$ cat src/rtl/dl11_bank_if.sv
// rtl/dl11_bank_if.sv - DCJ11-side register bus bundle for the DL11 bank
interface dl11_bank_if;
    logic [21:0] bus_addr;
    logic [1:0]  bus_bs;
    logic        bus_rd;
    logic        bus_wr;
    logic        bus_byte;
    logic [15:0] bus_wdata;
    logic [15:0] bus_rdata;
    logic        bus_hit;
    logic        bus_rack;

    modport master (
        output bus_addr, bus_bs, bus_rd, bus_wr, bus_byte, bus_wdata,
        input  bus_rdata, bus_hit, bus_rack
    );

    modport slave (
        input  bus_addr, bus_bs, bus_rd, bus_wr, bus_byte, bus_wdata,
        output bus_rdata, bus_hit, bus_rack
    );
endinterface

$ cat src/rtl/dl11_bank.sv
// rtl/dl11_bank.sv - bank of DL11-style serial channels with per-channel RX/TX FIFOs
module dl11_bank #(
    parameter int          NCH     = 2,
    parameter logic [21:0] BASE    = 22'o17777560,
    parameter int          DEPTH   = 4,
    parameter int          RX_FLOW = 1
) (
    input  logic               clk,
    input  logic               rst,
    input  logic               bus_init,
    dl11_bank_if.slave         bus,
    input  logic [NCH-1:0]     h_rx_valid,
    output logic [NCH-1:0]     h_rx_ready,
    input  logic [8*NCH-1:0]   h_rx_data,
    output logic [NCH-1:0]     h_tx_valid,
    input  logic [NCH-1:0]     h_tx_ready,
    output logic [8*NCH-1:0]   h_tx_data,
    output logic [NCH-1:0]     irq_rx,
    output logic [NCH-1:0]     irq_tx
);
    localparam int AW = $clog2(DEPTH);
    localparam int CW = AW + 1;

    logic [7:0]    rx_mem_q [NCH][DEPTH];
    logic [7:0]    rx_mem_d [NCH][DEPTH];
    logic [7:0]    tx_mem_q [NCH][DEPTH];
    logic [7:0]    tx_mem_d [NCH][DEPTH];
    logic [AW-1:0] rx_rd_q [NCH], rx_rd_d [NCH], rx_wr_q [NCH], rx_wr_d [NCH];
    logic [AW-1:0] tx_rd_q [NCH], tx_rd_d [NCH], tx_wr_q [NCH], tx_wr_d [NCH];
    logic [CW-1:0] rx_cnt_q [NCH], rx_cnt_d [NCH];
    logic [CW-1:0] tx_cnt_q [NCH], tx_cnt_d [NCH];

    logic [NCH-1:0] rie_q, rie_d, tie_q, tie_d, ovr_q, ovr_d;
    logic [NCH-1:0] irq_rx_q, irq_rx_d, irq_tx_q, irq_tx_d;
    logic [15:0]    bus_rdata_q, bus_rdata_d;
    logic           bus_rack_q, bus_rack_d;

    logic [18:0]    ch_off;
    logic           hit, rd_hit, wr_lo;
    logic [1:0]     reg_sel;
    logic [15:0]    rd_val;
    logic           wdata_unused;

    logic [NCH-1:0] sel, rx_empty, rx_full, tx_empty, tx_full;
    logic [NCH-1:0] rx_pop, rx_push, tx_pop, tx_push, ovr_set;

    // Addresses below BASE wrap to a huge offset and so fall outside the window too.
    assign ch_off  = bus.bus_addr[21:3] - BASE[21:3];
    assign hit     = (bus.bus_bs == 2'b10) && (ch_off < 19'(NCH));
    assign reg_sel = bus.bus_addr[2:1];
    assign rd_hit  = bus.bus_rd && hit;
    // Every writable bit lives in the low byte, so an odd-byte write does nothing.
    assign wr_lo   = bus.bus_wr && hit && (!bus.bus_byte || !bus.bus_addr[0]);
    assign wdata_unused = ^bus.bus_wdata[15:8];

    assign bus.bus_hit   = hit;
    assign bus.bus_rdata = bus_rdata_q;
    assign bus.bus_rack  = bus_rack_q;
    assign irq_rx        = irq_rx_q;
    assign irq_tx        = irq_tx_q;

    for (genvar g = 0; g < NCH; g++) begin : g_ch
        assign sel[g]       = hit && (ch_off == 19'(g));
        assign rx_empty[g]  = (rx_cnt_q[g] == '0);
        assign rx_full[g]   = (rx_cnt_q[g] == CW'(DEPTH));
        assign tx_empty[g]  = (tx_cnt_q[g] == '0);
        assign tx_full[g]   = (tx_cnt_q[g] == CW'(DEPTH));
        assign h_rx_ready[g] = (RX_FLOW != 0) ? !rx_full[g] : 1'b1;
        assign rx_pop[g]    = rd_hit && sel[g] && (reg_sel == 2'd1) && !rx_empty[g];
        // A same-cycle pop frees the slot, so a push onto a full FIFO still lands.
        assign rx_push[g]   = h_rx_valid[g] && h_rx_ready[g] && (!rx_full[g] || rx_pop[g]);
        assign ovr_set[g]   = h_rx_valid[g] && h_rx_ready[g] && rx_full[g] && !rx_pop[g];
        assign h_tx_valid[g] = !tx_empty[g];
        assign tx_pop[g]    = !tx_empty[g] && h_tx_ready[g];
        assign tx_push[g]   = wr_lo && sel[g] && (reg_sel == 2'd3) && (!tx_full[g] || tx_pop[g]);
        assign h_tx_data[8*g +: 8] = tx_mem_q[g][tx_rd_q[g]];
    end

    // Read data always reflects the pre-pop FIFO head.
    always_comb begin
        rd_val = '0;
        for (int n = 0; n < NCH; n++) begin
            if (sel[n]) begin
                case (reg_sel)
                    2'd0:    rd_val = {8'h00, !rx_empty[n], rie_q[n], 6'b0};
                    2'd1:    rd_val = {ovr_q[n], ovr_q[n], 6'b0,
                                       rx_empty[n] ? 8'h00 : rx_mem_q[n][rx_rd_q[n]]};
                    2'd2:    rd_val = {8'h00, !tx_full[n], tie_q[n], 6'b0};
                    default: rd_val = '0;
                endcase
            end
        end
    end

    always_comb begin
        rx_mem_d    = rx_mem_q;
        tx_mem_d    = tx_mem_q;
        rx_rd_d     = rx_rd_q;
        rx_wr_d     = rx_wr_q;
        tx_rd_d     = tx_rd_q;
        tx_wr_d     = tx_wr_q;
        rx_cnt_d    = rx_cnt_q;
        tx_cnt_d    = tx_cnt_q;
        rie_d       = rie_q;
        tie_d       = tie_q;
        ovr_d       = ovr_q;
        irq_rx_d    = irq_rx_q;
        irq_tx_d    = irq_tx_q;
        bus_rack_d  = rd_hit;
        bus_rdata_d = rd_hit ? rd_val : bus_rdata_q;
        for (int n = 0; n < NCH; n++) begin
            if (rx_push[n]) begin
                rx_mem_d[n][rx_wr_q[n]] = h_rx_data[8*n +: 8];
                rx_wr_d[n] = rx_wr_q[n] + 1'b1;
            end
            if (rx_pop[n]) begin
                rx_rd_d[n] = rx_rd_q[n] + 1'b1;
            end
            rx_cnt_d[n] = rx_cnt_q[n] + CW'(rx_push[n]) - CW'(rx_pop[n]);

            if (tx_push[n]) begin
                tx_mem_d[n][tx_wr_q[n]] = bus.bus_wdata[7:0];
                tx_wr_d[n] = tx_wr_q[n] + 1'b1;
            end
            if (tx_pop[n]) begin
                tx_rd_d[n] = tx_rd_q[n] + 1'b1;
            end
            tx_cnt_d[n] = tx_cnt_q[n] + CW'(tx_push[n]) - CW'(tx_pop[n]);

            if (rd_hit && sel[n] && (reg_sel == 2'd1)) begin
                ovr_d[n] = 1'b0;
            end
            if (ovr_set[n]) begin
                ovr_d[n] = 1'b1;
            end
            if (wr_lo && sel[n] && (reg_sel == 2'd0)) begin
                rie_d[n] = bus.bus_wdata[6];
            end
            if (wr_lo && sel[n] && (reg_sel == 2'd2)) begin
                tie_d[n] = bus.bus_wdata[6];
            end
            // Built from next-state values so the request follows its cause by one cycle.
            irq_rx_d[n] = rie_d[n] && (rx_cnt_d[n] != '0);
            irq_tx_d[n] = tie_d[n] && (tx_cnt_d[n] != CW'(DEPTH));
        end
    end

    always_ff @(posedge clk) begin
        if (rst || bus_init) begin
            for (int n = 0; n < NCH; n++) begin
                rx_rd_q[n]  <= '0;
                rx_wr_q[n]  <= '0;
                tx_rd_q[n]  <= '0;
                tx_wr_q[n]  <= '0;
                rx_cnt_q[n] <= '0;
                tx_cnt_q[n] <= '0;
            end
            rie_q       <= '0;
            tie_q       <= '0;
            ovr_q       <= '0;
            irq_rx_q    <= '0;
            irq_tx_q    <= '0;
            bus_rdata_q <= '0;
            bus_rack_q  <= 1'b0;
        end else begin
            rx_rd_q     <= rx_rd_d;
            rx_wr_q     <= rx_wr_d;
            tx_rd_q     <= tx_rd_d;
            tx_wr_q     <= tx_wr_d;
            rx_cnt_q    <= rx_cnt_d;
            tx_cnt_q    <= tx_cnt_d;
            rie_q       <= rie_d;
            tie_q       <= tie_d;
            ovr_q       <= ovr_d;
            irq_rx_q    <= irq_rx_d;
            irq_tx_q    <= irq_tx_d;
            bus_rdata_q <= bus_rdata_d;
            bus_rack_q  <= bus_rack_d;
        end
    end

    // Storage needs no reset; the emptied pointers make stale bytes unreachable.
    always_ff @(posedge clk) begin
        rx_mem_q <= rx_mem_d;
        tx_mem_q <= tx_mem_d;
    end
endmodule

$ cat src/flat_wrapper.sv
// flat-port wrapper written by rule: the top's interface ports become plain ports
module dl11_bank_flat 
#(
    parameter int          NCH     = 2,
    parameter logic [21:0] BASE    = 22'o17777560,
    parameter int          DEPTH   = 4,
    parameter int          RX_FLOW = 1
)
  (clk, rst, bus_init, h_rx_valid, h_rx_ready, h_rx_data, h_tx_valid, h_tx_ready, h_tx_data, irq_rx, irq_tx, bus_bus_addr, bus_bus_bs, bus_bus_rd, bus_bus_wr, bus_bus_byte, bus_bus_wdata, bus_bus_rdata, bus_bus_hit, bus_bus_rack);
  dl11_bank_if bus_i ();
  input  logic clk;
  input  logic rst;
  input  logic bus_init;
  input  logic [NCH-1:0] h_rx_valid;
  output logic [NCH-1:0] h_rx_ready;
  input  logic [8*NCH-1:0] h_rx_data;
  output logic [NCH-1:0] h_tx_valid;
  input  logic [NCH-1:0] h_tx_ready;
  output logic [8*NCH-1:0] h_tx_data;
  output logic [NCH-1:0] irq_rx;
  output logic [NCH-1:0] irq_tx;
  input wire logic [$bits(bus_i.bus_addr)-1:0] bus_bus_addr;
  input wire logic [$bits(bus_i.bus_bs)-1:0] bus_bus_bs;
  input wire logic [$bits(bus_i.bus_rd)-1:0] bus_bus_rd;
  input wire logic [$bits(bus_i.bus_wr)-1:0] bus_bus_wr;
  input wire logic [$bits(bus_i.bus_byte)-1:0] bus_bus_byte;
  input wire logic [$bits(bus_i.bus_wdata)-1:0] bus_bus_wdata;
  output wire logic [$bits(bus_i.bus_rdata)-1:0] bus_bus_rdata;
  output wire logic [$bits(bus_i.bus_hit)-1:0] bus_bus_hit;
  output wire logic [$bits(bus_i.bus_rack)-1:0] bus_bus_rack;
  assign bus_i.bus_addr = bus_bus_addr;
  assign bus_i.bus_bs = bus_bus_bs;
  assign bus_i.bus_rd = bus_bus_rd;
  assign bus_i.bus_wr = bus_bus_wr;
  assign bus_i.bus_byte = bus_bus_byte;
  assign bus_i.bus_wdata = bus_bus_wdata;
  assign bus_bus_rdata = bus_i.bus_rdata;
  assign bus_bus_hit = bus_i.bus_hit;
  assign bus_bus_rack = bus_i.bus_rack;
  dl11_bank #(.NCH(NCH), .BASE(BASE), .DEPTH(DEPTH), .RX_FLOW(RX_FLOW)) u_core (.clk(clk), .rst(rst), .bus_init(bus_init), .bus(bus_i), .h_rx_valid(h_rx_valid), .h_rx_ready(h_rx_ready), .h_rx_data(h_rx_data), .h_tx_valid(h_tx_valid), .h_tx_ready(h_tx_ready), .h_tx_data(h_tx_data), .irq_rx(irq_rx), .irq_tx(irq_tx));
endmodule
$ cat config.mk
export PLATFORM = asap7
export DESIGN_NAME = dl11_bank_flat
export DESIGN_NICKNAME = d
export VERILOG_FILES = /design/src/rtl/dl11_bank_if.sv /design/src/rtl/dl11_bank.sv /design/src/flat_wrapper.sv
export SDC_FILE = /design/constraint.sdc
export NUM_CORES = 1
export LEC_CHECK = 0
export ABC_AREA = 1
export BUFFER_PORTS_ARGS = -buffer_cell BUFx2_ASAP7_75t_R
export CAP_MARGIN = 25
export CELL_PAD_IN_SITES_DETAIL_PLACEMENT = 1
export CELL_PAD_IN_SITES_GLOBAL_PLACEMENT = 1
export CORE_AREA = 1 1 17.5 17.7
export CORNER = BC
export DETAILED_ROUTE_END_ITERATION = 16
export DIE_AREA = 0 0 18.5 18.7
export MAX_ROUTING_LAYER = M5
export PLACE_DENSITY_LB_ADDON = 0.1
export SYNTH_ARGS = -nofsm -noshare
export SYNTH_HDL_FRONTEND = slang
export SYNTH_SLANG_ARGS = --single-unit
$ cat constraint.sdc
# times in ps, capacitances in fF
create_clock -name clk -period 270 [get_ports clk]
set_input_delay 13.5 -clock clk [delete_from_list [all_inputs] [get_ports clk]]
set_output_delay 13.5 -clock clk [all_outputs]
set_load 0.5 [all_outputs]
==> flow_summary.json, run 1 <==
{
  "placed_cells": 1206,
  "rsz0062_at_grt": "false",
  "post-cts-setup-buffers": 0,
  "global_route.overflow_total": 0,
  "num_io_pins": 108,
  "finalMaxSlewViolations": 0,
  "yosys.area_share.simple_pct": 20.2,
  "cts_tree": "done",
  "synth_most_common_cell": "AO21x1",
  "cts_buffer_depth": 2,
  "synthTopCellsByArea": "DFFHQNx1, AO21x1, NAND2x1",
  "fin_worst_skew_ps": 5.39,
  "avgViaCountPerCell": 6.65,
  "hpwl_um": 1830,
  "clock_latency_ps": 67,
  "timing.rr.end": "u_core.tx_cnt_q[2]",
  "ys_seq_elements": 174,
  "gp_congestion": 0.575,
  "min_to": "u_core.rx_mem_q[40]",
  "nets": 1267,
  "async_flop_share_pct": 0,
  "p_leak_nw": 97.8,
  "intPower_w": 0.00169,
  "rows": 61,
  "drcViolationCount": 0,
  "pwr-share-clk_pct": 41.8,
  "cp-start-kind": "register",
  "synthAdderAreaFrac_pct": 0.649,
  "finalNonFillerCells": 1332,
  "grt_max_degree": 25,
  "dp_slack_ps": 15.3,
  "status": "complete, no violations",
  "clkTransAtPathRegs_ps": 19,
  "initial_utilization_pct": 46.4,
  "dr_wl_m4_um": 115,
  "route.m3.wl_um": 1370,
  "fin_setup_tns_ps": 0,
  "drt-total-wl_um": 2660,
  "seq_area_frac_synth_pct": 40.3,
  "seqPwrFrac_pct": 47.2,
  "maxCapViolCount": 0,
  "antenna_cells": 0,
  "ir_worst_vdd_mv": 6.14,
  "regToRegStartpoint": "u_core.tx_cnt_q[1]",
  "r2r_slack_ps": 32,
  "power_frac_comb_pct": 10.9,
  "drtIter0Drc": 123,
  "layout-drive-gt1-share_pct": 31.4,
  "clock-sinks": 174,
  "core_area_um2": 271,
  "p_per_area_mw_per_mm2": 15600,
  "htreeDepth": 4,
  "crit_arrival_ps": 227,
  "end_kind": "output pin",
  "p_sw_w": 0.000612,
  "crit_path_max_fanout": 11,
  "die-area_um2": 346,
  "synthTopCellsByCount": "AO21x1, DFFHQNx1, INVx1",
  "min_period_ps": 241,
  "area_growth_pct": 17.4,
  "relSlewSlack_pct": 63.7,
  "worst_pin_slew_ps": 116,
  "hold_depth": 5,
  "die_w_um": 18.5,
  "synth_top_cell_by_area": "DFFHQNx1",
  "p_total_w": 0.00230,
  "synth_comb_area_leader": "compound AO/OA/AOI/OAI gates",
  "synth_compound_area_share_pct": 29.7,
  "synth_xor_xnor_area_share_pct": 1.27,
  "synthFlopType": "DFFHQNx1",
  "post-synth-top-area-fraction_pct": 40.3,
  "via_count": 8860,
  "wl_m2_um": 1080,
  "syn-mean-instance-area_um2": 0.123,
  "ys_types": 31,
  "critical_path_required_ps": 257,
  "die_h_um": 18.7,
  "first_pass_iters": 2,
  "final_antenna_net_count": 0,
  "io_buffer_count": 93,
  "setup_ws_ps": 29.1,
  "crit_type": "reg2out",
  "rr_worst_depth": 9,
  "setup_viol": 0,
  "grtUsageTotal_pct": 12.4,
  "period_share_pct": 89.2,
  "synth_area_um2": 126,
  "cts_made_buffers": 17,
  "yosys_warnings": 1,
  "hold_viol": 0,
  "wl_per_cell_um": 2.00,
  "fmax_mhz": 4150,
  "post-route-util_pct": 54.5,
  "p_sw_share_pct": 26.6,
  "cts_root_buffer": "BUFx4",
  "worstHoldStart": "h_rx_data[0]",
  "hp-class": "in2reg",
  "grt_first_pass_wirelength_um": 4270,
  "first_global_vias": 8827,
  "syn_inst": 1020
}
-- power groups by stage --
stage	clock network (W)	registers (W)	logic, W
2_1_floorplan	0	0.00112	0.000180
3_3_place_gp	0	0.00112	0.000217
3_5_place_dp	0	0.00112	0.000218
4_1_cts	0.000969	0.00109	0.000251
5_1_grt	0.000998	0.00109	0.000265
6_report	0.000962	0.00109	0.000252
-- worst max-delay path, stage by stage, from the launching register on --
cell,delay [ps]
DFFHQNx1,59
INVx1,40
AO21x1,24
AO21x1,17
NAND2x1,10
BUFx2,13
-- placed cells by master, fill, tap and decap left out, types with 21 or more instances in the layout --
cell and n:
AND2x2 21, AND3x1 22, AO21x1 214, AOI21x1 22
BUFx2 187, DFFHQNx1 174, INVx1 131, NAND2x1 92
NOR2x1 81, OA21x2 76, OAI21x1 65
-- flip-flops by register name, indices dropped and copies added, names as in the netlist --
| register | cells |
|---|---|
| u_core.irq_tx | 2 |
| u_core.tx_wr_q | 4 |
| u_core.irq_rx | 2 |
| u_core.rie_q | 2 |
| u_core.tie_q | 2 |
| u_core.rx_mem_q | 64 |
| u_core.tx_cnt_q | 6 |
| u_core.rx_rd_q | 4 |
| u_core.bus.bus_rack | 1 |
| u_core.tx_mem_q | 64 |
| u_core.tx_rd_q | 4 |
| u_core.bus.bus_rdata | 9 |
| u_core.rx_wr_q | 4 |
| u_core.rx_cnt_q | 6 |
-- logic make-up after synthesis --
| logic type | count (synthesis) |
|---|---|
| flip-flops | 174 |
| AO/OA/AOI/OAI | 383 |
| adder cells (fa/ha/maj) | 4 |
| XOR/XNOR | 10 |
| AND/OR/NAND/NOR | 262 |
| buffers and inverters | 186 |
| other | 1 |
-- how the worst max path moves through the flow --
stage,depth (start not counted),from,end,slack (ps)
6_report,5,u_core.tx_rd_q[2],h_tx_data[6],29
5_1_grt,5,u_core.tx_rd_q[2],h_tx_data[4],17
4_1_cts,6,u_core.tx_rd_q[3],h_tx_data[1],9
3_5_place_dp,14,bus_bus_addr[10],u_core.tx_cnt_q[5],15
3_3_place_gp,14,bus_bus_addr[10],u_core.tx_cnt_q[5],18
2_1_floorplan,10,u_core.tx_cnt_q[4],u_core.tx_cnt_q[5],29
-- layer usage --
layer | part of all wire [%] | track usage, % | up-vias
M7 | 0 | - | -
M6 | 0 | - | 0
M5 | 3.4 | 2.50 | 0
M4 | 4.3 | 2.00 | 74
M3 | 52 | 20.8 | 258
M2 | 40 | 20.6 | 4871
M1 | - | - | 3657
-- through the flow --
stage,cell area [um2],hold WS (ps)
after floorplan,126,19.1
after global placement,134,34.6
after detailed placement,134,34.6
after CTS,147,0.00167
after global routing,148,0.0779
final,148,0.396
-- final cells by class --
cell class | count | area [um2]
clock buffer | 20 | 4.27
clock inverter | 12 | 2.57
fill | 1966 | 124
inverter | 136 | 6.02
multi-input combinational | 659 | 65.3
sequential | 174 | 50.7
tap | 122 | 3.56
tie | 6 | 0.262
timing repair buffer | 203 | 15.0
-- timing repair --
item | 4_1_cts | 5_1_grt
hold buffers | 88 | 6
endpoints found under the setup margin | 0 | 1
gates resized for setup | 0 | 1
endpoints found under the hold margin | 144 | 11
No activity file was read; power rests on OpenSTA's default activity.
==> inputs of run 2 (changes only) <==
GPL_TIMING_DRIVEN = 0   (was unset)
==> flow_summary.json, run 2 (synthesis results as in run 1) <==
{
  "io_buffer_count": 92,
  "fin_setup_tns_ps": 0,
  "critPathLaunch": "u_core.tx_cnt_q[4]",
  "gp_congestion": 0.560,
  "first_global_vias": 9095,
  "crit_type": "reg2reg",
  "cts-resized-gates": 0,
  "area_growth_pct": 18.4,
  "relSlewSlack_pct": 74.8,
  "cpPeakStageDelay_ps": 49,
  "critical_path.slowest_cell": "DFFHQNx1",
  "clock_latency_ps": 66,
  "global_route.overflow_total": 0,
  "antenna_cells": 0,
  "min_period_ps": 247,
  "grt_first_pass_wirelength_um": 4460,
  "maxCapViolCount": 0,
  "post-route-util_pct": 54.9,
  "p_per_area_mw_per_mm2": 14700,
  "setup_viol": 0,
  "cp-start-kind": "register",
  "hold_viol": 0,
  "regToRegStartpoint": "u_core.tx_cnt_q[4]",
  "cts_root_buffer": "BUFx4",
  "clkTransAtPathRegs_ps": 13,
  "period_share_pct": 91.7,
  "rows": 61,
  "die_h_um": 18.7,
  "path_cells": "AND2x2 > NAND2x1 > AND2x2 > NAND2x1 > OA21x2 > NOR2x1 > FAx1 > XOR2x2 > XOR2x2 > AND2x2",
  "placed_cells": 1239,
  "fmax_mhz": 4040,
  "layout_commonest_cell": "BUFx2",
  "finalMaxSlewViolations": 0,
  "hpwl_um": 2000,
  "worst_pin_slew_ps": 80.5,
  "drcViolationCount": 0,
  "finalNonFillerCells": 1363,
  "multiInputGateArea_um2": 65.3,
  "status": "complete, no violations",
  "layout-drive-gt1-share_pct": 33.0,
  "hp-class": "in2reg",
  "num_io_pins": 108,
  "final_antenna_net_count": 0,
  "crit_path_max_fanout": 4,
  "ir_worst_vdd_mv": 5.17,
  "crit_arrival_ps": 302,
  "via_count": 8928,
  "path_common_cell": "AND2x2",
  "htreeDepth": 4,
  "p_leak_nw": 99.3,
  "cp.buffers_inverters": 0,
  "drtIter0Drc": 142,
  "die_w_um": 18.5,
  "clock-sinks": 174,
  "cts_buffer_depth": 2,
  "seq_area_um2": 50.7,
  "nets": 1299,
  "wl_per_cell_um": 2.04,
  "cts_tree": "done",
  "fin_worst_skew_ps": 5.40,
  "fillers": 2047,
  "rsz0062_at_grt": "false",
  "end_kind": "register",
  "drt-total-wl_um": 2780,
  "cts_made_buffers": 17,
  "avgViaCountPerCell": 6.55,
  "core_area_um2": 271,
  "critPathTopFamily": "simple AND/OR/NAND/NOR gates",
  "first_pass_iters": 3,
  "critical_path_required_ps": 325,
  "initial_utilization_pct": 46.4,
  "grt_max_degree": 17,
  "worstHoldStart": "bus_bus_wdata[6]",
  "die-area_um2": 346,
  "grtUsageTotal_pct": 13.0,
  "final_cell_mix": "BUFx2, AO21x1, DFFHQNx1"
}
## run 2: power breakdown
part	switching [W]	leakage (nW)	internal, W
combinational	0.000121	69.3	0.000135
clock	0.000424	4.58	0.000426
sequential	0.0000297	25.4	0.00106
## run 2: final timing paths
path                             end  depth (start not counted)  slack [ps]
max reg2reg       u_core.tx_cnt_q[5]                         10          23
min                  u_core.rie_q[1]                          5           1
max               u_core.tx_cnt_q[5]                         10          23
min reg2reg  u_core.bus.bus_rdata[6]                          1          38
## run 2: area by class of cell
| class | count | share of cell area (%) |
|---|---|---|
| Buffer | 50 | 2.56 |
| Inverter | 136 | 4.03 |
| Sequential cell | 174 | 34.1 |
| Multi-Input combinational cell | 659 | 43.8 |
| Timing Repair Buffer | 185 | 9.05 |
| Clock inverter | 11 | 1.36 |
| Tap cell | 122 | 2.39 |
| Clock buffer | 20 | 2.57 |
| Tie cell | 6 | 0.176 |
## run 2: metal layers
layer	up-vias	track usage, %	wire, um
M1	3720	-	-
M2	4895	21.3	1110
M3	238	22.3	1470
M4	75	2.19	124
M5	0	2.22	77
M6	0	-	0
M7	-	-	0
## run 2: worst min-delay path, stage by stage
cell and delay (ps):
BUFx2 11, BUFx2 14, BUFx2 18, OAI21x1 13, INVx1 5
## run 2: timing repair
| item | 4_1_cts | 5_1_grt |
|---|---|---|
| hold buffers | 90 | 3 |
| setup buffers | 0 | 0 |
| hold endpoints to repair | 136 | 4 |
## run 2: stage by stage
| step | hold slack, ps | area, um2 | power (W) | setup slack [ps] |
|---|---|---|---|---|
| 5_1_grt | 0.732 | 149 | 0.00224 | 9.84 |
| 2_1_floorplan | 19.1 | 126 | 0.00130 | 29.2 |
| 4_1_cts | 0.207 | 149 | 0.00220 | 20.3 |
| 3_5_place_dp | 34.5 | 136 | 0.00134 | 4.08 |
| 6_report | 1.22 | 149 | 0.00219 | 22.5 |
| 3_3_place_gp | 34.2 | 136 | 0.00134 | 6.25 |
==> inputs of run 3 (changes only) <==
==> constraint.sdc (replaced) <==
# times in ps, capacitances in fF
create_clock -name clk -period 270 [get_ports clk]
set_input_delay 54 -clock clk [delete_from_list [all_inputs] [get_ports clk]]
set_output_delay 54 -clock clk [all_outputs]
set_load 0.5 [all_outputs]
==> flow_summary.json, run 3 (synthesis results as in run 1) <==
{
  "status": "complete, no violations",
  "hp-class": "in2reg",
  "final_antenna_net_count": 0,
  "htreeDepth": 4,
  "clock-sinks": 174,
  "worst_pin_slew_ps": 85.2,
  "die_w_um": 18.5,
  "nets": 1206,
  "maxCapViolCount": 0,
  "cts_root_buffer": "BUFx4",
  "final_cell_mix": "AO21x1, DFFHQNx1, BUFx2",
  "fin_worst_skew_ps": 4.90,
  "relSlewSlack_pct": 73.4,
  "global_route.overflow_total": 0,
  "layout-drive-gt1-share_pct": 27.7,
  "p_per_area_mw_per_mm2": 15700,
  "hold_viol": 0,
  "final_area_um2": 143,
  "grt_first_pass_wirelength_um": 4220,
  "fmax_mhz": 3850,
  "rsz0062_at_grt": "false",
  "crit_path_max_fanout": 10,
  "critical_path.slowest_cell": "DFFHQNx1",
  "min_period_ps": 260,
  "drcViolationCount": 0,
  "wl_per_cell_um": 2.09,
  "area_growth_pct": 13.7,
  "p_leak_nw": 95.7,
  "die-area_um2": 346,
  "finalMaxSlewViolations": 0,
  "end_kind": "output pin",
  "first_global_vias": 8640,
  "drtIter0Drc": 136,
  "avgViaCountPerCell": 6.73,
  "via_count": 8538,
  "fillers": 1971,
  "cpPeakStageDelay_ps": 34,
  "cp.buffers_inverters": 3,
  "gp_congestion": 0.562,
  "setup_viol": 0,
  "clock_latency_ps": 65,
  "post-route-util_pct": 52.7,
  "drt-total-wl_um": 2650,
  "critPathTopFamily": "buffers and inverters",
  "path_cells": "BUFx2 > BUFx2 > AO21x1 > AO21x1 > NAND2x1 > BUFx2",
  "clkTransAtPathRegs_ps": 18,
  "ir_worst_vdd_mv": 5.19,
  "rows": 61,
  "layout_commonest_cell": "AO21x1",
  "num_io_pins": 108,
  "core_area_um2": 271,
  "grt_max_degree": 17,
  "period_share_pct": 96.3,
  "crit_arrival_ps": 206,
  "path_common_cell": "BUFx2",
  "initial_utilization_pct": 46.4,
  "cts_buffer_depth": 2,
  "antenna_cells": 0,
  "io_buffer_count": 92,
  "hpwl_um": 1990,
  "place_area_um2": 136,
  "cts_made_buffers": 17,
  "first_pass_iters": 3,
  "critical_path_required_ps": 216,
  "grtUsageTotal_pct": 12.4,
  "crit_type": "reg2out",
  "post-cts-setup-buffers": 0,
  "cp-start-kind": "register",
  "die_h_um": 18.7,
  "cts_tree": "done"
}
[run 3: cell types whose count changed in the layout (fill, tap and decap cells not counted)]
cell          before  now
INVx3              1    2
INVx2              4    6
CKINVDCx5p33       3    1
INVx1            132  130
AND3x4             3    4
BUFx3              2    6
BUFx6f             2    3
AND3x2             2    1
BUFx24             0    2
BUFx2            231  132
BUFx4f             2    1
INVx5              4    2
CKINVDCx6p67       1    3
[run 3: report_power, final]
group          internal, W  switching [W]  leakage, nW  total [W]
registers          0.00106      0.0000298         25.4    0.00109
logic             0.000111       0.000112         65.0   0.000223
clock network     0.000505       0.000424         5.25   0.000929
[run 3: layer usage]
metal	track usage, %	wire length, um	up-vias
M7	-	0	-
M6	-	0	0
M5	2.30	75	0
M4	1.87	128	77
M3	20.7	1350	280
M2	21.1	1090	4648
M1	-	-	3533
[run 3: path summary, 6_finish.rpt]
kind	startpoint	endpoint	slack, ps	cells past startpoint
max	u_core.tx_rd_q[3]	h_tx_data[7]	10	6
min	h_rx_data[13]	u_core.rx_mem_q[5]	6	2
max reg2reg	u_core.tx_cnt_q[1]	u_core.tx_cnt_q[2]	24	10
min reg2reg	u_core.bus.bus_rdata[6]	u_core.bus.bus_rdata[6]	37	1
[run 3: per-stage QoR]
| stage | hold WS (ps) | worst slack [ps] | setup TNS [ps] | total power (W) | cells |
|---|---|---|---|---|---|
| after floorplan | 35.1 | -8.51 | -9.63 | 0.00130 | 1025 |
| after global placement | 36.4 | -32.3 | -207 | 0.00134 | 1239 |
| after detailed placement | 36.7 | -35.0 | -246 | 0.00134 | 1239 |
| after CTS | 2.18 | 0.516 | 0 | 0.00225 | 1269 |
| after global routing | 1.80 | 0.0600 | 0 | 0.00229 | 1269 |
| final | 6.39 | 10.0 | 0 | 0.00224 | 1269 |
[run 3: final cells by class]
class / instances / area (um2) / share of cell area (%)
Buffer: 50 / 3.99 / 2.79
Clock buffer: 20 / 4.48 / 3.13
Clock inverter: 10 / 1.95 / 1.37
Inverter: 136 / 6.04 / 4.22
Multi-Input combinational cell: 659 / 65.4 / 45.7
Sequential cell: 174 / 50.7 / 35.5
Tap cell: 122 / 3.56 / 2.49
Tie cell: 6 / 0.262 / 0.183
Timing Repair Buffer: 92 / 6.71 / 4.69
[run 3: worst reg2reg max path, stage delays in order, from the launching register on]
cell and delay (ps):
DFFHQNx1 41, INVx1 16, OR3x1 23, BUFx2 17, AND3x1 18, AO21x1 23
NAND2x1 16, FAx1 19, XOR2x2 29, XOR2x2 25, AND2x2 15
[run 3: repair_timing]
item                       in CTS  in global routing
resized for setup               4                  6
setup endpoints to repair      16                 16
hold buffers                    0                  0
